$ cat src/rtl/bnine_fetch_arbiter.sv
// bnine_fetch_arbiter: round-robin sharing of one in-order instruction-memory port among NUM_WAYS fetch ways
module bnine_fetch_arbiter #(
  parameter int NUM_WAYS        = 2,
  parameter int ADDR_W          = 32,
  parameter int DATA_W          = 32,
  parameter int MAX_OUTSTANDING = 4
) (
  input  logic                               clk,
  input  logic                               reset_n,
  input  logic [NUM_WAYS-1:0]                way_request_i,
  input  logic [NUM_WAYS*ADDR_W-1:0]         way_instAddr_i,
  output logic [NUM_WAYS-1:0]                way_grant_o,
  output logic [NUM_WAYS-1:0]                way_dataOk_o,
  output logic [DATA_W-1:0]                  way_inst_o,
  input  logic                               jumpFlag_i,
  output logic                               mem_request_o,
  output logic [ADDR_W-1:0]                  mem_instAddr_o,
  input  logic                               mem_ready_i,
  input  logic                               mem_dataOk_i,
  input  logic [DATA_W-1:0]                  mem_inst_i,
  output logic [$clog2(MAX_OUTSTANDING):0]   outstanding_o,
  output logic                               err_o
);
  localparam int IW = $clog2(NUM_WAYS);
  localparam int PW = $clog2(MAX_OUTSTANDING);
  localparam int CW = PW + 1;
  logic [IW-1:0]       ptr_q, ptr_d, win, idx;
  logic [IW:0]         s;
  logic [PW-1:0]       wr_q, wr_d, rd_q, rd_d;
  logic [CW-1:0]       live_q, live_d, stale_q, stale_d, total;
  logic [IW-1:0]       tags_q [MAX_OUTSTANDING];
  logic [NUM_WAYS-1:0] dok_q, dok_d;
  logic [DATA_W-1:0]   inst_q, inst_d;
  logic                err_q, err_d, any, full, fire, pop, live_pop, stale_pop, deliver;
  // scan downward so the lowest offset from the pointer wins
  always_comb begin
    win = '0;
    s   = '0;
    idx = '0;
    for (int i = NUM_WAYS - 1; i >= 0; i--) begin
      s = {1'b0, ptr_q} + (IW+1)'(i);
      if (s >= (IW+1)'(NUM_WAYS)) s = s - (IW+1)'(NUM_WAYS);
      idx = s[IW-1:0];
      if (way_request_i[idx]) win = idx;
    end
  end
  assign any            = reset_n & |way_request_i;
  assign total          = live_q + stale_q;
  assign full           = total == CW'(MAX_OUTSTANDING);
  assign mem_request_o  = any & ~full & ~jumpFlag_i;
  assign mem_instAddr_o = any ? way_instAddr_i[win*ADDR_W +: ADDR_W] : '0;
  assign fire           = mem_request_o & mem_ready_i;
  assign way_grant_o    = fire ? NUM_WAYS'(1) << win : '0;
  assign pop            = mem_dataOk_i & (total != '0);
  assign stale_pop      = pop & (stale_q != '0);
  assign live_pop       = pop & (stale_q == '0);
  assign deliver        = live_pop & ~jumpFlag_i;
  // a flush turns every surviving live entry stale; stale entries are drained silently
  always_comb begin
    ptr_d   = fire ? ((win == IW'(NUM_WAYS - 1)) ? '0 : win + 1'b1) : ptr_q;
    wr_d    = wr_q + PW'(fire);
    rd_d    = rd_q + PW'(pop);
    stale_d = stale_q - CW'(stale_pop) + (jumpFlag_i ? live_q - CW'(live_pop) : '0);
    live_d  = jumpFlag_i ? '0 : live_q + CW'(fire) - CW'(live_pop);
    dok_d   = deliver ? NUM_WAYS'(1) << tags_q[rd_q] : '0;
    inst_d  = deliver ? mem_inst_i : inst_q;
    err_d   = err_q | (mem_dataOk_i & (total == '0));
  end
  always_ff @(posedge clk or negedge reset_n) begin
    if (!reset_n) begin
      ptr_q   <= '0;
      wr_q    <= '0;
      rd_q    <= '0;
      live_q  <= '0;
      stale_q <= '0;
      dok_q   <= '0;
      inst_q  <= '0;
      err_q   <= 1'b0;
    end else begin
      ptr_q   <= ptr_d;
      wr_q    <= wr_d;
      rd_q    <= rd_d;
      live_q  <= live_d;
      stale_q <= stale_d;
      dok_q   <= dok_d;
      inst_q  <= inst_d;
      err_q   <= err_d;
    end
  end
  always_ff @(posedge clk) begin
    if (fire) tags_q[wr_q] <= win;
  end
  assign way_dataOk_o  = dok_q;
  assign way_inst_o    = inst_q;
  assign outstanding_o = live_q;
  assign err_o         = err_q;
endmodule

$ cat config.mk
export PLATFORM = asap7
export DESIGN_NAME = bnine_fetch_arbiter
export DESIGN_NICKNAME = d
export VERILOG_FILES = /design/src/rtl/bnine_fetch_arbiter.sv
export SDC_FILE = /design/constraint.sdc
export NUM_CORES = 1
export LEC_CHECK = 0
export ABC_AREA = 1
export BUFFER_PORTS_ARGS = -buffer_cell BUFx2_ASAP7_75t_R
export CELL_PAD_IN_SITES_DETAIL_PLACEMENT = 0
export CELL_PAD_IN_SITES_GLOBAL_PLACEMENT = 2
export CORE_AREA = 1 1 14.4 14.6
export CORNER = BC
export CTS_BUF_LIST = BUFx8_ASAP7_75t_R BUFx16f_ASAP7_75t_R
export CTS_CLUSTER_DIAMETER = 40
export CTS_CLUSTER_SIZE = 12
export DETAILED_ROUTE_END_ITERATION = 6
export DIE_AREA = 0 0 15.4 15.6
export PLACE_DENSITY = 0.85
export SYNTH_ARGS = -nofsm -noshare
export SYNTH_HDL_FRONTEND = slang
export SYNTH_SLANG_ARGS = --single-unit
export TNS_END_PERCENT = 50
$ cat constraint.sdc
# times in ps, capacitances in fF
create_clock -name clk -period 281 [get_ports clk]
set_input_delay 56.2 -clock clk [delete_from_list [all_inputs] [get_ports clk]]
set_output_delay 56.2 -clock clk [all_outputs]
set_load 5 [all_outputs]
$ cat asap7_excerpts/config.mk
# Some lines of asap7/config.mk
# A value set with ?= is a default, which the design's own settings replace.
export DONT_USE_CELLS          = *x1p*_ASAP7* *xp*_ASAP7*
export DONT_USE_CELLS          += SDF* ICG*
export IO_PLACER_H             ?= M4
export IO_PLACER_V             ?= M5
export MIN_ROUTING_LAYER       ?= M2
export MIN_CLK_ROUTING_LAYER   ?= M4
export MAX_ROUTING_LAYER       ?= M7
$ cat asap7_excerpts/tech.lef
# Some lines of asap7/lef/asap7_tech_1x_201209.lef
LAYER M1
  TYPE ROUTING ;
  DIRECTION VERTICAL ;
  PITCH 0.036 ;
  WIDTH 0.018 ;
END M1
LAYER M2
  TYPE ROUTING ;
  DIRECTION HORIZONTAL ;
  WIDTH 0.018 ;
  PITCH 0.045 0.036 ;
END M2
LAYER M3
  TYPE ROUTING ;
  DIRECTION VERTICAL ;
  PITCH 0.036 ;
  WIDTH 0.018 ;
END M3
LAYER M4
  TYPE ROUTING ;
  DIRECTION HORIZONTAL ;
  PITCH 0.048 ;
  WIDTH 0.024 ;
END M4
LAYER M5
  TYPE ROUTING ;
  DIRECTION VERTICAL ;
  PITCH 0.048 ;
  WIDTH 0.024 ;
END M5
LAYER M6
  TYPE ROUTING ;
  DIRECTION HORIZONTAL ;
  PITCH 0.064 ;
  WIDTH 0.032 ;
END M6
LAYER M7
  TYPE ROUTING ;
  DIRECTION VERTICAL ;
  PITCH 0.064 ;
  WIDTH 0.032 ;
  TYPE ROUTING ;
  DIRECTION VERTICAL ;
END M7
# Some lines of asap7/lef/asap7sc7p5t_28_R_1x_220121a.lef
SITE asap7sc7p5t
  CLASS CORE ;
  SIZE 0.054 BY 0.270 ;
END asap7sc7p5t
$ cat asap7_excerpts/setRC.tcl
# Some lines of asap7/setRC.tcl
# Resistance in kohm and capacitance in fF, per um of wire. Final timing uses extracted values instead.
set_layer_rc -layer M2 -resistance 4.62311E-02 -capacitance 1.84542E-01
set_layer_rc -layer M3 -resistance 3.63251E-02 -capacitance 1.53955E-01
set_layer_rc -layer M4 -resistance 2.03083E-02 -capacitance 1.89434E-01
set_layer_rc -layer M5 -resistance 1.93005E-02 -capacitance 1.71593E-01
set_layer_rc -layer M6 -resistance 1.18619E-02 -capacitance 1.76146E-01
set_layer_rc -layer M7 -resistance 1.25311E-02 -capacitance 1.47030E-01
set_wire_rc -signal -resistance 3.23151E-02 -capacitance 1.73323E-01
set_wire_rc -clock -resistance 5.13971E-02 -capacitance 1.44549E-01
$ cat asap7_excerpts/cells.lib
/* An excerpt, not the whole library; the values are those that the flow read. It holds, for a
   selection of cell families, the type with the most total area after synthesis of run 1. It also
   covers part of the worst setup path after synthesis of run 1. Delay tables are given for some
   arcs of that path, cut to the rows and columns near its slews and loads. Where several tables fit
   an arc's edges, the slowest sets its delay; tables that set no delay on this path are left out.
   Further tables are examples, with their first few index points only. All files have the units and
   conditions of the first. Other cells, attributes and tables are omitted. */
/* asap7/lib/NLDM/asap7sc7p5t_AO_RVT_FF_nldm_211120.lib.gz */
library (asap7sc7p5t_AO_RVT_FF_nldm_211120) {
  delay_model : table_lookup;
  capacitive_load_unit (1,ff);
  leakage_power_unit : "1pW";
  time_unit : "1ps";
  voltage_unit : "1V";
  nom_temperature : 0;
  nom_voltage : 0.77;
  operating_conditions (PVT_0P77V_0C) {
    process : 1;
    temperature : 0;
    voltage : 0.77;
  }
  cell (AO21x1_ASAP7_75t_R) {
    area : 0.08748;
    leakage_power () {
      value : 82.0151;
    }
    pin (Y) {
      direction : output;
      function : "(A1 * A2) + (B)";
      max_capacitance : 46.08;
    }
    pin (A1) {
      direction : input;
      capacitance : 0.620008;
    }
    pin (A2) {
      direction : input;
      capacitance : 0.634173;
    }
    pin (B) {
      direction : input;
      capacitance : 0.634463;
    }
  }
}
/* asap7/lib/NLDM/asap7sc7p5t_INVBUF_RVT_FF_nldm_220122.lib.gz */
library (asap7sc7p5t_INVBUF_RVT_FF_nldm_211120) {
  cell (INVx1_ASAP7_75t_R) {
    area : 0.04374;
    leakage_power () {
      value : 32.6162;
    }
    pin (Y) {
      direction : output;
      function : "!A";
      max_capacitance : 46.08;
    }
    pin (A) {
      direction : input;
      capacitance : 0.683716;
    }
  }
}
/* asap7/lib/NLDM/asap7sc7p5t_OA_RVT_FF_nldm_211120.lib.gz */
library (asap7sc7p5t_OA_RVT_FF_nldm_211120) {
  lu_table_template (delay_template_7x7_x1) {
    variable_1 : input_net_transition;
    variable_2 : total_output_net_capacitance;
  }
  cell (OA21x2_ASAP7_75t_R) {
    area : 0.10206;
    leakage_power () {
      value : 118.393;
    }
    pin (Y) {
      direction : output;
      function : "(A1 * B) + (A2 * B)";
      max_capacitance : 92.16;
    }
    pin (A1) {
      direction : input;
      capacitance : 0.618357;
    }
    pin (A2) {
      direction : input;
      capacitance : 0.64849;
    }
    pin (B) {
      direction : input;
      capacitance : 0.636321;
    }
  }
  cell (OAI21x1_ASAP7_75t_R) {
    area : 0.11664;
    pin (Y) {
      direction : output;
      function : "(!A1 * !A2) + (!B)";
      max_capacitance : 46.08;
      timing () {
        related_pin : "B";
        timing_sense : negative_unate;
        timing_type : combinational;
        when : "(!A1 * A2)";
        cell_fall (delay_template_7x7_x1) {
          index_1 ("5, 10, 20");
          index_2 ("0.72, 1.44");
          values ( \
            "6.41503, 7.94793", \
            "7.78411, 9.36725", \
            "9.66994, 11.7389" \
          );
        }
      }
    }
    pin (A1) {
      direction : input;
      capacitance : 1.23921;
    }
    pin (A2) {
      direction : input;
      capacitance : 1.07892;
    }
    pin (B) {
      direction : input;
      capacitance : 1.37889;
    }
  }
}
/* asap7/lib/NLDM/asap7sc7p5t_SIMPLE_RVT_FF_nldm_211120.lib.gz */
library (asap7sc7p5t_SIMPLE_RVT_FF_nldm_250407) {
  lu_table_template (delay_template_7x7) {
    variable_1 : input_net_transition;
    variable_2 : total_output_net_capacitance;
  }
  cell (NAND3x1_ASAP7_75t_R) {
    area : 0.16038;
    pin (Y) {
      direction : output;
      function : "(!A) + (!B) + (!C)";
      max_capacitance : 46.08;
      timing () {
        related_pin : "A";
        timing_sense : negative_unate;
        timing_type : combinational;
        cell_fall (delay_template_7x7) {
          index_1 ("10, 20, 40");
          index_2 ("0.72, 1.44, 2.88, 5.76");
          values ( \
            "6.50091, 8.26124, 11.1899, 16.9259", \
            "7.79301, 10.0802, 13.7999, 19.8334", \
            "9.18388, 12.2122, 17.1297, 24.8583" \
          );
        }
      }
    }
    pin (A) {
      direction : input;
      capacitance : 1.42068;
    }
    pin (B) {
      direction : input;
      capacitance : 1.38196;
    }
    pin (C) {
      direction : input;
      capacitance : 1.33341;
    }
  }
  cell (NOR2x1_ASAP7_75t_R) {
    area : 0.08748;
    cell_leakage_power : 45.8729;
    leakage_power () {
      value : 45.8729;
    }
    pin (Y) {
      direction : output;
      function : "(!A * !B)";
      max_capacitance : 46.08;
    }
    pin (A) {
      direction : input;
      capacitance : 1.08944;
    }
    pin (B) {
      direction : input;
      capacitance : 1.10419;
    }
  }
  cell (OR2x2_ASAP7_75t_R) {
    area : 0.08748;
    pin (Y) {
      direction : output;
      function : "(A) + (B)";
      max_capacitance : 92.16;
      timing () {
        related_pin : "A";
        timing_sense : positive_unate;
        timing_type : combinational;
        cell_fall (delay_template_7x7) {
          index_1 ("5, 10, 20");
          index_2 ("1.44, 2.88");
          values ( \
            "16.6202, 19.0773", \
            "17.8061, 20.2612", \
            "20.041, 22.4971" \
          );
        }
      }
    }
    pin (A) {
      direction : input;
      capacitance : 0.574119;
    }
    pin (B) {
      direction : input;
      capacitance : 0.572042;
    }
  }
  cell (XOR2x2_ASAP7_75t_R) {
    area : 0.16038;
    pin (Y) {
      direction : output;
      function : "(A * !B) + (!A * B)";
      max_capacitance : 92.16;
      timing () {
        related_pin : "A";
        timing_sense : non_unate;
        timing_type : combinational;
        cell_rise (delay_template_7x7) {
          index_1 ("20, 40");
          index_2 ("1.44, 2.88, 5.76, 11.52");
          values ( \
            "27.5547, 30.1879, 34.6614, 42.7134", \
            "31.3886, 34.001, 38.463, 46.5056" \
          );
        }
      }
    }
    pin (A) {
      direction : input;
      capacitance : 0.995826;
    }
    pin (B) {
      direction : input;
      capacitance : 1.08174;
    }
  }
}
/* asap7/lib/NLDM/asap7sc7p5t_SEQ_RVT_FF_nldm_220123.lib */
library (asap7sc7p5t_SEQ_RVT_FF_nldm_220123) {
  power_lut_template (passive_power_template_7x1) {
    variable_1 : input_transition_time;
  }
  cell (DFFASRHQNx1_ASAP7_75t_R) {
    area : 0.37908;
    leakage_power () {
      value : 190.671;
    }
    pin (QN) {
      direction : output;
      function : "IQN";
      max_capacitance : 46.08;
    }
    pin (CLK) {
      direction : input;
      capacitance : 0.503152;
      internal_power () {
        when : "(!D * !RESETN * !SETN * !QN)";
        rise_power (passive_power_template_7x1) {
          index_1 ("5, 10");
          values ( \
            "0.3345, 0.32966" \
          );
        }
      }
    }
    pin (D) {
      direction : input;
      capacitance : 0.623429;
    }
    pin (RESETN) {
      direction : input;
      capacitance : 0.802909;
    }
    pin (SETN) {
      direction : input;
      capacitance : 1.16446;
    }
    ff (IQN,IQNN) {
      clear : "!SETN";
      clocked_on : "CLK";
      next_state : "!D";
      preset : "!RESETN";
    }
  }
}
Word-level counts from Yosys, hierarchy flattened
Memory sizes are Yosys's and may differ from the RTL's.
Index checks and enable logic that the tools add are counted.
- register bits: 46
- RAM bits: 4
- input bits: 103
- output and inout bits: 73
- word-level logic and storage cells: 62
- memories kept: 1
- add/sub/neg operators: 12
- magnitude comparators: 4
- equality and inequality tests: 1
- shift operators: 3
- muxes and demuxes: 16
- bitwise logic cells: 12
- reductions and logical operators: 5
- memory list (name ; words ; bits a word ; read ports ; clocked after Yosys merged registers in ; wr ports ; line ; RTL):
    tags_q ; 4 ; 1 ; 1 ; 0 ; 1 ; 31 ; logic [IW-1:0] tags_q [MAX_OUTSTANDING];
- operator list (cell ; number):
    64-bit by 7-bit variable part select with 32-bit output ; 1
    32-bit 2-to-1 mux ; 1
    1-bit 2-to-1 mux ; 11
    1-bit AND ; 9
    3-bit by 1-bit subtractor with 3-bit output ; 3
    3-bit adder ; 2
    3-bit zero test ; 2
    3-bit 2-to-1 mux ; 2
    3-bit nonzero test ; 2
    2-bit by 1-bit adder with 2-bit output ; 2
    1-bit by 2-bit < comparator with 1-bit output, second input constant ; 2
    2-bit 2-to-1 mux ; 2
    1-bit by 1-bit << shifter with 2-bit output, first input constant ; 2
    3-bit by 1-bit adder with 3-bit output ; 1
    3-bit equality test, second input constant ; 1
    1-bit by 1-bit adder with 2-bit output, second input constant ; 1
    1-bit by 2-bit >= comparator with 1-bit output, second input constant ; 1
    2-bit >= comparator, second input constant ; 1
    1-bit NOT ; 2
    2-bit OR reduction ; 1
    1-bit subtractor, second input constant ; 2
    1-bit adder, second input constant ; 1
    1-bit bitwise OR ; 1

Logic depth before layout (Yosys ltp)
Gate-level depths: netlist of run 1.
- word-level depth: 9
- mapped depth: 16

Least setup slack after synthesis of run 1
Ideal clock, no wire load.
- path type: reg2reg
- from: register stale_q[1]
- to: register stale_q[2]
- library setup time: 15.0 ps
- arrival: 298.4 ps
- data required time: 266.0 ps
- slack: -32.4 ps
- cell stages (with the launch flop): 15
- path buffers: 0
- period minus slack after synthesis: 313.4 ps
- cell sequence: DFFASRHQNx1 > XOR2x1 > NAND2x2 > OAI21x1 > AOI21x1 > NAND3x1 > AOI21x1 > AOI21x1 > OR2x2 > FAx1 > XOR2x2 > INVx1 > NAND3x1 > NAND3x1 > NAND2x1
- cells in the longest elaborated chain, start to end: 7
- elaborated cells on any way between the ends: 11
- RTL lines (item ; line ; RTL):
    from (decl) ; 30 ; logic [CW-1:0] live_q, live_d, stale_q, stale_d, total;
    from (signal assigned) ; 84 ; stale_q <= stale_d;
    3-bit adder ; 48 ; assign total = live_q + stale_q;
    3-bit nonzero test ; 54 ; assign pop = mem_dataOk_i & (total != '0);
    1-bit AND ; 54 ;
    1-bit AND ; 56 ; assign live_pop = pop & (stale_q == '0);
    3-bit by 1-bit subtractor with 3-bit output ; 63 ; stale_d = stale_q - CW'(stale_pop) + (jumpFlag_i ? live_q - CW'(live_pop) : '0);
    3-bit 2-to-1 mux ; 63 ;
    3-bit adder (*) ; 63 ;
    named net stale_d[2] ; 30 ;
The timed path passes the listed nets; every way through them passes the cells marked *.
A chain may end at the register's enable or synchronous reset.

Worst setup path after layout of run 1
- from: register live_q[1], in the netlist outstanding_o[1]
- to: output port way_grant_o[0]
- cells in the longest elaborated chain, start to end: 7
- RTL lines (item ; line ; RTL):
    from (decl) ; 30 ;
    from (signal assigned) ; 83 ; live_q <= live_d;
    3-bit adder ; 48 ;
    3-bit equality test ; 49 ; assign full = total == CW'(MAX_OUTSTANDING);
    1-bit NOT ; 50 ; assign mem_request_o = any & ~full & ~jumpFlag_i;
    1-bit AND (2 in a row) ; 50 ;
    1-bit AND ; 52 ; assign fire = mem_request_o & mem_ready_i;
    2-bit 2-to-1 mux ; 53 ; assign way_grant_o = fire ? NUM_WAYS'(1) << win : '0;
    to (decl) ; 12 ; output logic [NUM_WAYS-1:0] way_grant_o,
No other way between the ends.

Cells and area after synthesis of run 1, for the excerpt's cell types
- instances and area (cell type ; number ; area of all instances (µm²)):
    DFFASRHQNx1 ; 46 ; 17.438
    OA21x2 ; 68 ; 6.940
    NOR2x1 ; 44 ; 3.849
    AO21x1 ; 35 ; 3.062
    INVx1 ; 57 ; 2.493
    XOR2x2 ; 9 ; 1.443
    OAI21x1 ; 9 ; 1.050
    NAND3x1 ; 3 ; 0.481
    OR2x2 ; 1 ; 0.087
    other types (19) ; 77 ; 8.894
    total ; 349 ; 45.737

Slew, load and delay along the worst setup path after synthesis of run 1
Ideal clock, no wire load.
- path type: reg2reg
- clock arrival at the launching flip-flop: 0.0 ps
- arc by arc (cell type ; timing arc ; edge in and out ; input slew (ps) ; output load (fF) ; cell delay (ps) ; arrival at the output (ps)):
    DFFASRHQNx1 ; CLK->QN ; rise->fall ; 0.0 ; 5.16 ; 52.8 ; 52.8
    XOR2x1 ; B->Y ; fall->fall ; 37.6 ; 4.55 ; 30.7 ; 83.5
    NAND2x2 ; B->Y ; fall->rise ; 31.3 ; 3.34 ; 16.1 ; 99.7
    OAI21x1 ; B->Y ; rise->fall ; 18.6 ; 1.24 ; 10.9 ; 110.5
    AOI21x1 ; A1->Y ; fall->rise ; 13.2 ; 6.07 ; 22.9 ; 133.4
    NAND3x1 ; A->Y ; rise->fall ; 39.9 ; 4.49 ; 21.4 ; 154.8
    AOI21x1 ; A2->Y ; fall->rise ; 31.1 ; 1.74 ; 15.4 ; 170.2
    AOI21x1 ; A2->Y ; rise->fall ; 21.6 ; 2.59 ; 12.9 ; 183.1
    OR2x2 ; A->Y ; fall->fall ; 19.6 ; 2.04 ; 21.0 ; 204.0
    FAx1 ; A->CON ; fall->rise ; 9.6 ; 0.92 ; 16.3 ; 220.4
    XOR2x2 ; A->Y ; rise->rise ; 29.4 ; 3.36 ; 32.7 ; 253.1
    INVx1 ; A->Y ; rise->fall ; 14.8 ; 2.52 ; 11.9 ; 265.0
    NAND3x1 ; C->Y ; fall->rise ; 15.5 ; 1.42 ; 16.4 ; 281.4
    NAND3x1 ; A->Y ; rise->fall ; 19.6 ; 1.08 ; 8.9 ; 290.2
    NAND2x1 ; B->Y ; fall->rise ; 12.9 ; 0.62 ; 8.1 ; 298.4
- arrival: 298.4 ps
- data required time: 266.0 ps
- slack: -32.3 ps

==> results of run 1 <==
critical path, stage by stage (launching register included):
cell and delay [ps]:
DFFASRHQNx1 47, BUFx3 17, XOR2x1 24, NAND2x2 13, INVx3 8, NOR2x2 8
BUFx3 14, OA211x2 26, NAND2x2 11, BUFx6f 14, NOR2x1 7, BUFx3 19
final timing paths:
check | depth (start not counted) | start | slack (ps) | to
worst max register to register | 17 | outstanding_o[1] | -24 | stale_q[2]
min in group asynchronous | 2 | reset_n | 47 | outstanding_o[0]
max in group asynchronous | 2 | reset_n | 208 | stale_q[2]
worst max-delay path | 11 | outstanding_o[1] | -25 | way_grant_o[0]
worst min-delay path | 2 | mem_inst_i[5] | 30 | way_inst_o[5]
worst min register to register | 1 | tags_q[3] | 36 | tags_q[3]
per-layer routing:
layer | global-route usage | wire length, um
M2 | 0.1306 | 451
M3 | 0.09868 | 476
M4 | 0.03365 | 150
M5 | 0.02154 | 67
M6 | 0 | 0
M7 | 0 | 0
cells by family (layout without fill, tap and decap cells):
kind of cell / count (synthesis) / count (layout) / synth area share
compound gates: 125 / 125 / 0.2754
xor+xnor: 11 / 11 / 0.03921
fa+ha+maj: 2 / 2 / 0.008926
buf+inv: 80 / 286 / 0.09755
flops: 50 / 50 / 0.4068
other cells: 1 / 46 / 0.0009563
simple gates: 80 / 80 / 0.1712
timing repair:
action / 4_1_cts / 5_1_grt
setup endpoints to repair: 3 / 5
gates resized for setup: 2 / 3
setup buffers: 6 / 5
pin swaps: 8 / 10
hold endpoints to repair: 0 / 0
layout make-up:
type	count	area [um2]
fill	896	113.1
multi-input combinational	218	22.69
sequential	50	18.60
timing repair buffer	217	16.93
tap	100	2.916
inverter	61	2.785
tie	46	2.012
clock buffer	5	0.8748
clock inverter	3	0.2041
per-stage QoR:
| step | TNS, ps | cell area, um2 | hold slack [ps] | std cells | setup WS, ps |
|---|---|---|---|---|---|
| after global routing | -128.8 | 67.01 | 29.13 | 700 | -35.36 |
| after global placement | -17.32 | 64.76 | 35.04 | 681 | -17.32 |
| final | -80.96 | 67.01 | 30.42 | 700 | -25.31 |
| after floorplan | -28.99 | 47.72 | 34.05 | 394 | -28.55 |
| after CTS | -57.38 | 66.46 | 29.77 | 695 | -22.66 |
| after detailed placement | -24.80 | 64.76 | 35.86 | 681 | -24.80 |
layout by cell type, fill, tap and decap left out, types with 8 or more instances in the layout:
cell type | Yosys | routed
NOR2x1 | 44 | 43
DFFASRHQNx1 | 46 | 46
NAND2x1 | 14 | 14
BUFx6f | 4 | 8
AOI21x1 | 10 | 10
OAI21x1 | 9 | 9
INVx1 | 57 | 57
BUFx2 | 14 | 173
TIEHIx1 | 1 | 46
OA21x2 | 68 | 68
BUFx3 | 1 | 36
AO21x1 | 35 | 35
XOR2x2 | 9 | 9
cell usage after synthesis, types with 2 or more instances:
master	n	area [um2]
NOR3x1	2	0.3208
INVx1	57	2.493
OA211x2	2	0.2333
NAND2x2	4	0.5832
AOI21x1	10	1.166
INVx2	2	0.1166
NAND3x1	3	0.4811
OAI21x1	9	1.050
AO21x1	35	3.062
NOR2x2	4	0.5832
NOR2x1	44	3.849
DFFASRHQNx1	46	17.44
AND2x2	5	0.4374
DFFHQNx1	4	1.166
AND3x1	3	0.2624
XOR2x1	2	0.3499
FAx1	2	0.4082
XOR2x2	9	1.443
NAND2x1	14	1.225
OA21x2	68	6.940
BUFx2	14	1.021
BUFx6f	4	0.5832
state kept, by name, summed over array words and instances (netlist names):
signal	count
outstanding_o	3
way_dataOk_o	2
err_o	1
stale_q	3
ptr_q	1
rd_q	2
tags_q	4
way_inst_o	32
wr_q	2
report_power, final:
part / internal [uW] / switching, uW / leakage (uW) / total (uW)
Sequential: 469 / 103 / 0.00596 / 572
Clock: 85.9 / 91.6 / 0.000892 / 177
Combinational: 558 / 632 / 0.0291 / 1190
==> results.sh, run 1 <==
export IMPL_status="finished with violations"
export IMPL_violations="negative setup slack"
export IMPL_dieHeight_um=15.60
export IMPL_drtPass1Iterations=4
export IMPL_clk_latency_ps=39
export IMPL_dieArea_um2=240.2
export IMPL_worstPathMaxFanout=3
export IMPL_ys_warn_count=1
export IMPL_synth_cell_types=28
export IMPL_cts_sinks=50
export IMPL_max_slew_margin=0.6594
export IMPL_final_nets=704
export IMPL_syn_area_per_cell_um2=0.1311
export IMPL_via_per_inst=5.554
export IMPL_fmax_ghz=3.265
export IMPL_cp_required_ps=225
export IMPL_synth_ff_type="DFFASRHQNx1"
export IMPL_ys_seq_area_frac=0.4068
export IMPL_grt_max_degree=47
export IMPL_p_per_area_mw_per_mm2=28950
export IMPL_htreeDepth=2
export IMPL_cts_tree="done"
export IMPL_async_flop_share=0.9200
export IMPL_dp_hpwl_um=942.7
export IMPL_arrival_ps=250
export IMPL_drc=0
export IMPL_worstMarginPinSlew_ps=109.0
export IMPL_netlist_area_um2=45.74
export IMPL_postCtsHoldBufs=0
export IMPL_rsz0062_at_grt="true"
export IMPL_hp_class="input pin to register"
export IMPL_layout_drive_gt1_share=0.5400
export IMPL_drt_wirelength_per_cell_um=1.634
export IMPL_routabilityCongestion=0.5812
export IMPL_rows=50
export IMPL_grt_pass1_wl_um=1838
export IMPL_min_period_over_period=1.090
export IMPL_io_buffers=175
export IMPL_wirelength_um=1144
export IMPL_overflow=0
export IMPL_slew_violations=0
export IMPL_path_clk_slew_ps=16
export IMPL_startpoint_type="register"
export IMPL_fin_ws_ps=-25.31
export IMPL_ant_nets=0
export IMPL_worstSetupPathType="register to output port"
export IMPL_core_area_um2=180.1
export IMPL_cts_buffers_inserted=5
export IMPL_total_power_uw=1940
export IMPL_initialDrtViolationCount=56
export IMPL_endpoint_kind="output port"
export IMPL_setup_viol=5
export IMPL_io_pins=176
export IMPL_fin_util=0.3721
export IMPL_ir_drop_mv=7.132
export IMPL_grtUsageTotal=0.05744
export IMPL_start_util=0.2540
export IMPL_cts_root_buffer="BUFx8"
export IMPL_p_leak_uw=0.03595
export IMPL_period_minus_slack_ps=306.3
export IMPL_synth_ff_latch_count=50
export IMPL_max_cap_viol_count=0
export IMPL_clockBufferDepth=2
export IMPL_num_vias=3888
export IMPL_syn_to_final_growth_pct=46.51
export IMPL_first_global_vias=3802
export IMPL_antenna_cells=0
export IMPL_syn_inst=349
export IMPL_skew_ps=3.023
export IMPL_fp_dieW_um=15.40
export IMPL_finalHoldViolations=0
Note: power is estimated with default switching activity, not from simulation.
==> run 2: changes to the inputs <==
Settings changed: GPL_TIMING_DRIVEN from default to 0.
==> results.sh, run 2 (synthesis results as in run 1) <==
export IMPL_status="finished with violations"
export IMPL_violations="negative setup slack"
export IMPL_first_global_vias=3786
export IMPL_dieArea_um2=240.2
export IMPL_cts_tree="done"
export IMPL_max_slew_margin=0.7173
export IMPL_fin_ws_ps=-27.56
export IMPL_path_clk_slew_ps=14
export IMPL_htreeDepth=2
export IMPL_endpoint_kind="register"
export IMPL_p_sw_uw=816.3
export IMPL_ant_nets=0
export IMPL_clockBufferDepth=2
export IMPL_postCtsHoldBufs=0
export IMPL_grtUsageTotal=0.05813
export IMPL_largest_reg_flops=32
export IMPL_grt_pass1_wl_um=1829
export IMPL_arrival_ps=334
export IMPL_internal_power_uw=1081
export IMPL_slew_violations=0
export IMPL_wl_m3_um=496
export IMPL_p_sw_frac=0.4302
export IMPL_layout_drive_gt1_share=0.5346
export IMPL_min_period_over_period=1.098
export IMPL_worstPathMaxFanout=4
export IMPL_grtUsagem2=0.1324
export IMPL_worstMarginPinSlew_ps=90.47
export IMPL_p_seq_frac=0.302
export IMPL_critPathSlowestCell="DFFASRHQNx1"
export IMPL_cts_buffers_inserted=5
export IMPL_hp_class="input pin to asynchronous set/reset pin"
export IMPL_m4_usage=0.03059
export IMPL_num_vias=3848
export IMPL_dr_wl_m4_um=140
export IMPL_drtPass1Iterations=3
export IMPL_n_fill_cell=944
export IMPL_setup_viol=3
export IMPL_skew_ps=1.785
export IMPL_overflow=0
export IMPL_initialDrtViolationCount=39
export IMPL_total_power_uw=1898
export IMPL_drt_wirelength_per_cell_um=1.680
export IMPL_period_minus_slack_ps=308.6
export IMPL_syn_to_final_growth_pct=44.63
export IMPL_cts_root_buffer="BUFx8"
export IMPL_dp_hpwl_um=948.1
export IMPL_wirelength_um=1164
export IMPL_worstSetupPathType="register to register"
export IMPL_cpMostUsedCell="NAND3x1"
export IMPL_fin_util=0.3674
export IMPL_antenna_cells=0
export IMPL_p_leak_uw=0.03484
export IMPL_p_comb_frac=0.605
export IMPL_p_clk_frac=0.093
export IMPL_m2Wirelength_um=459
export IMPL_p_per_area_mw_per_mm2=28690
export IMPL_gr_usage_m3=0.1021
export IMPL_cp_required_ps=306
export IMPL_dieHeight_um=15.60
export IMPL_critical_path_max_stage_delay_ps=47
export IMPL_final_common_cell="BUFx2"
export IMPL_startpoint_type="register"
export IMPL_rows=50
export IMPL_io_buffers=175
export IMPL_crit_chain="BUFx3 -> XOR2x1 -> NAND2x2 -> OAI21x1 -> AOI21x1 -> NAND3x1 -> AOI21x1 -> AND3x1 -> OR2x2 -> FAx1 -> XOR2x2 -> INVx2 -> NAND3x1 -> NAND3x1 -> NAND2x1"
export IMPL_drc=0
export IMPL_io_pins=176
export IMPL_rsz0062_at_grt="true"
export IMPL_busiest_layer="M2"
export IMPL_fmax_ghz=3.241
export IMPL_pre_cts_ws_ps=-61.48
export IMPL_clk_latency_ps=37
export IMPL_finalHoldViolations=0
export IMPL_final_nets=697
export IMPL_via_per_inst=5.553
export IMPL_fp_dieW_um=15.40
export IMPL_routabilityCongestion=0.5587
export IMPL_max_cap_viol_count=0
export IMPL_ir_drop_mv=4.635
export IMPL_core_area_um2=180.1
export IMPL_start_util=0.2540
export IMPL_final_cell_mix="BUFx2, OA21x2, INVx1, DFFASRHQNx1, TIEHIx1"
export IMPL_grt_max_degree=48
export IMPL_cts_sinks=50
-- run 2: layout make-up --
type / count / area, um2 / share of cell area
Tap cell: 100 / 2.916 / 0.04408
Buffer: 18 / 1.545 / 0.02336
Sequential cell: 50 / 18.60 / 0.2812
Multi-Input combinational cell: 218 / 22.69 / 0.3430
Inverter: 61 / 2.814 / 0.04254
Tie cell: 46 / 2.012 / 0.03042
Clock inverter: 3 / 0.2041 / 0.003086
Clock buffer: 5 / 0.8748 / 0.01322
Timing Repair Buffer: 192 / 14.49 / 0.2191
-- run 2: critical path, delay by kind of cell, from the launching register on --
kind                     cells  cell delay (ps)
XOR/XNOR                     2               53
buffers and inverters        2               26
AND/OR/NAND/NOR              7              104
AO/OA/AOI/OAI                3               47
adder cells (fa/ha/maj)      1               15
flip-flops                   1               47
-- run 2: metal layers --
layer,part of all wire,up-vias
M7,0,-
M6,0,0
M5,0.058,2
M4,0.12,79
M3,0.43,263
M2,0.39,1969
M1,-,1535
-- run 2: what timing repair did --
action | 4_1_cts | 5_1_grt
resized for setup | 7 | 3
setup buffers | 12 | 5
endpoints found under the setup margin | 36 | 28
pin swaps | 14 | 5
-- run 2: stage by stage --
stage / cells / hold slack [ps] / area [um2] / TNS [ps]
3_5_place_dp: 669 / 35.57 / 63.39 / -1075
2_1_floorplan: 394 / 34.05 / 47.72 / -28.99
4_1_cts: 689 / 29.62 / 65.77 / -77.55
3_3_place_gp: 669 / 35.15 / 63.39 / -1008
6_report: 693 / 27.09 / 66.15 / -33.93
5_1_grt: 693 / 26.79 / 66.15 / -69.21
-- run 2: worst paths after layout --
| kind | startpoint | to | slack (ps) | cells after the start |
|---|---|---|---|---|
| setup / recovery | stale_q[1] | stale_q[2] | -28 | 15 |
| hold / removal | reset_n | way_inst_o[25] | 27 | 1 |
| setup reg to reg | stale_q[1] | stale_q[2] | -28 | 15 |
| hold reg to reg | tags_q[3] | tags_q[3] | 36 | 1 |
| max in group asynchronous | reset_n | wr_q[0] | 232 | 1 |
| min in group clk | mem_inst_i[12] | way_inst_o[12] | 31 | 2 |
-- run 2: power by group through the flow --
| stage | clock network, uW | registers (uW) | logic (uW) |
|---|---|---|---|
| after CTS | 181 | 574 | 1150 |
| after global placement | 0 | 589 | 1070 |
| final | 176 | 573 | 1150 |
| after global routing | 190 | 581 | 1200 |
| after detailed placement | 0 | 591 | 1070 |
| after floorplan | 0 | 578 | 852 |
==> run 3: changes to the inputs <==
Settings changed: CELL_PAD_IN_SITES_DETAIL_PLACEMENT 0 to 1, SKIP_CTS_REPAIR_TIMING from default to 1.
==> results.sh, run 3 (synthesis results as in run 1) <==
export IMPL_violations="negative setup slack"
export IMPL_dieHeight_um=15.60
export IMPL_p_leak_uw=0.03482
export IMPL_layout_drive_gt1_share=0.5337
export IMPL_arrival_ps=336
export IMPL_worstSetupPathType="register to register"
export IMPL_clk_latency_ps=38
export IMPL_fp_dieW_um=15.40
export IMPL_status="finished with violations"
export IMPL_min_period_over_period=1.104
export IMPL_syn_to_final_growth_pct=44.50
export IMPL_slew_violations=0
export IMPL_core_area_um2=180.1
export IMPL_cts_buffers_inserted=5
export IMPL_critPathSlowestCell="DFFASRHQNx1"
export IMPL_cts_root_buffer="BUFx8"
export IMPL_cp_required_ps=306
export IMPL_crit_family="simple AND/OR/NAND/NOR gates"
export IMPL_clockBufferDepth=2
export IMPL_pre_cts_ws_ps=-62.91
export IMPL_wirelength_um=1250
export IMPL_htreeDepth=2
export IMPL_cpMostUsedCell="NAND3x1"
export IMPL_critical_path_max_stage_delay_ps=59
export IMPL_path_clk_slew_ps=14
export IMPL_max_slew_margin=0.7699
export IMPL_io_buffers=175
export IMPL_drt_wirelength_per_cell_um=1.801
export IMPL_reg2reg_slack_ps=-29
export IMPL_rows=50
export IMPL_start_util=0.2540
export IMPL_drtPass1Iterations=3
export IMPL_cp_depth=14
export IMPL_placedCellCount=669
export IMPL_grtUsageTotal=0.06221
export IMPL_worstPathMaxFanout=5
export IMPL_fin_setup_tns_ps=-105.6
export IMPL_crit_chain="XOR2x1 -> NAND2x2 -> OAI21x1 -> AOI21x1 -> NAND3x1 -> AOI21x1 -> AND3x1 -> OR2x2 -> FAx1 -> XOR2x2 -> INVx2 -> NAND3x1 -> NAND3x1 -> NAND2x1"
export IMPL_final_cell_mix="BUFx2, OA21x2, INVx1, DFFASRHQNx1, TIEHIx1"
export IMPL_drc=0
export IMPL_final_nets=698
export IMPL_initialDrtViolationCount=31
export IMPL_instances_no_fill=694
export IMPL_routabilityCongestion=0.5587
export IMPL_num_vias=3889
export IMPL_worst_path_buf_inv=1
export IMPL_hp_class="input pin to asynchronous set/reset pin"
export IMPL_max_cap_viol_count=0
export IMPL_n_fill_cell=1161
export IMPL_fmax_ghz=3.225
export IMPL_cts_tree="done"
export IMPL_reg2reg_depth=14
export IMPL_startpoint_type="register"
export IMPL_grt_max_degree=48
export IMPL_finalHoldViolations=0
export IMPL_final_common_cell="BUFx2"
export IMPL_reg2reg_from="stale_q[1]"
export IMPL_grt_pass1_wl_um=1965
export IMPL_period_minus_slack_ps=310.1
export IMPL_io_pins=176
export IMPL_ant_nets=0
export IMPL_worstMarginPinSlew_ps=73.62
export IMPL_cts_sinks=50
export IMPL_fin_ws_ps=-29.11
export IMPL_first_global_vias=3987
export IMPL_largest_reg_flops=32
export IMPL_p_per_area_mw_per_mm2=28660
export IMPL_setup_viol=5
export IMPL_dp_hpwl_um=1045
export IMPL_rsz0062_at_grt="true"
export IMPL_overflow=0
export IMPL_antenna_cells=0
export IMPL_skew_ps=1.837
export IMPL_rr_endpoint="stale_q[2]"
export IMPL_endpoint_kind="register"
export IMPL_dieArea_um2=240.2
export IMPL_via_per_inst=5.604
export IMPL_ir_drop_mv=4.701
==> run 3: changes by cell type in the layout (fill, tap and decap cells not counted), sizes merged <==
| cell | previous run | this run |
|---|---|---|
| BUF | 215 | 216 |
==> run 3: layout make-up <==
cell class,count,area (um2),area share
Multi-Input combinational cell,218,22.63,0.3424
Buffer,19,1.691,0.02559
Timing Repair Buffer,192,14.38,0.2175
Tap cell,100,2.916,0.04412
Sequential cell,50,18.60,0.2815
Inverter,61,2.785,0.04214
Clock inverter,3,0.2041,0.003088
Tie cell,46,2.012,0.03044
Clock buffer,5,0.8748,0.01324
==> run 3: worst max-delay path by stage <==
stage                from                to
6_report       stale_q[1]        stale_q[2]
5_1_grt        stale_q[1]        stale_q[2]
4_1_cts        stale_q[0]        stale_q[2]
3_5_place_dp      reset_n  outstanding_o[2]
3_3_place_gp      reset_n  outstanding_o[2]
2_1_floorplan  stale_q[0]        stale_q[2]
==> run 3: routing by layer <==
metal  global-route usage  wire, um  vias up
M3                 0.1187       564      245
M4                0.03429       145       79
M1                      -         -     1535
M2                 0.1322       478     2026
M5                0.02018        61        2
M6                      0         0        2
M7                      0         0        -
==> run 3: stage by stage <==
stage | hold slack (ps) | total power (uW) | cell area, um2 | util
2_1_floorplan | 34.05 | 1430 | 47.72 | -
3_3_place_gp | 35.15 | 1654 | 63.39 | 0.3521
3_5_place_dp | 35.49 | 1671 | 63.39 | 0.3521
4_1_cts | 29.55 | 1850 | 64.47 | 0.3581
5_1_grt | 27.09 | 1966 | 66.09 | 0.3670
6_report | 25.87 | 1894 | 66.09 | 0.3670
==> run 3: where the power goes <==
group / total (uW) / internal, uW / switching, uW
Combinational: 1140 / 521 / 614
Clock: 177 / 85.8 / 91.5
Sequential: 582 / 469 / 113
Total: 1890 / 1080 / 818
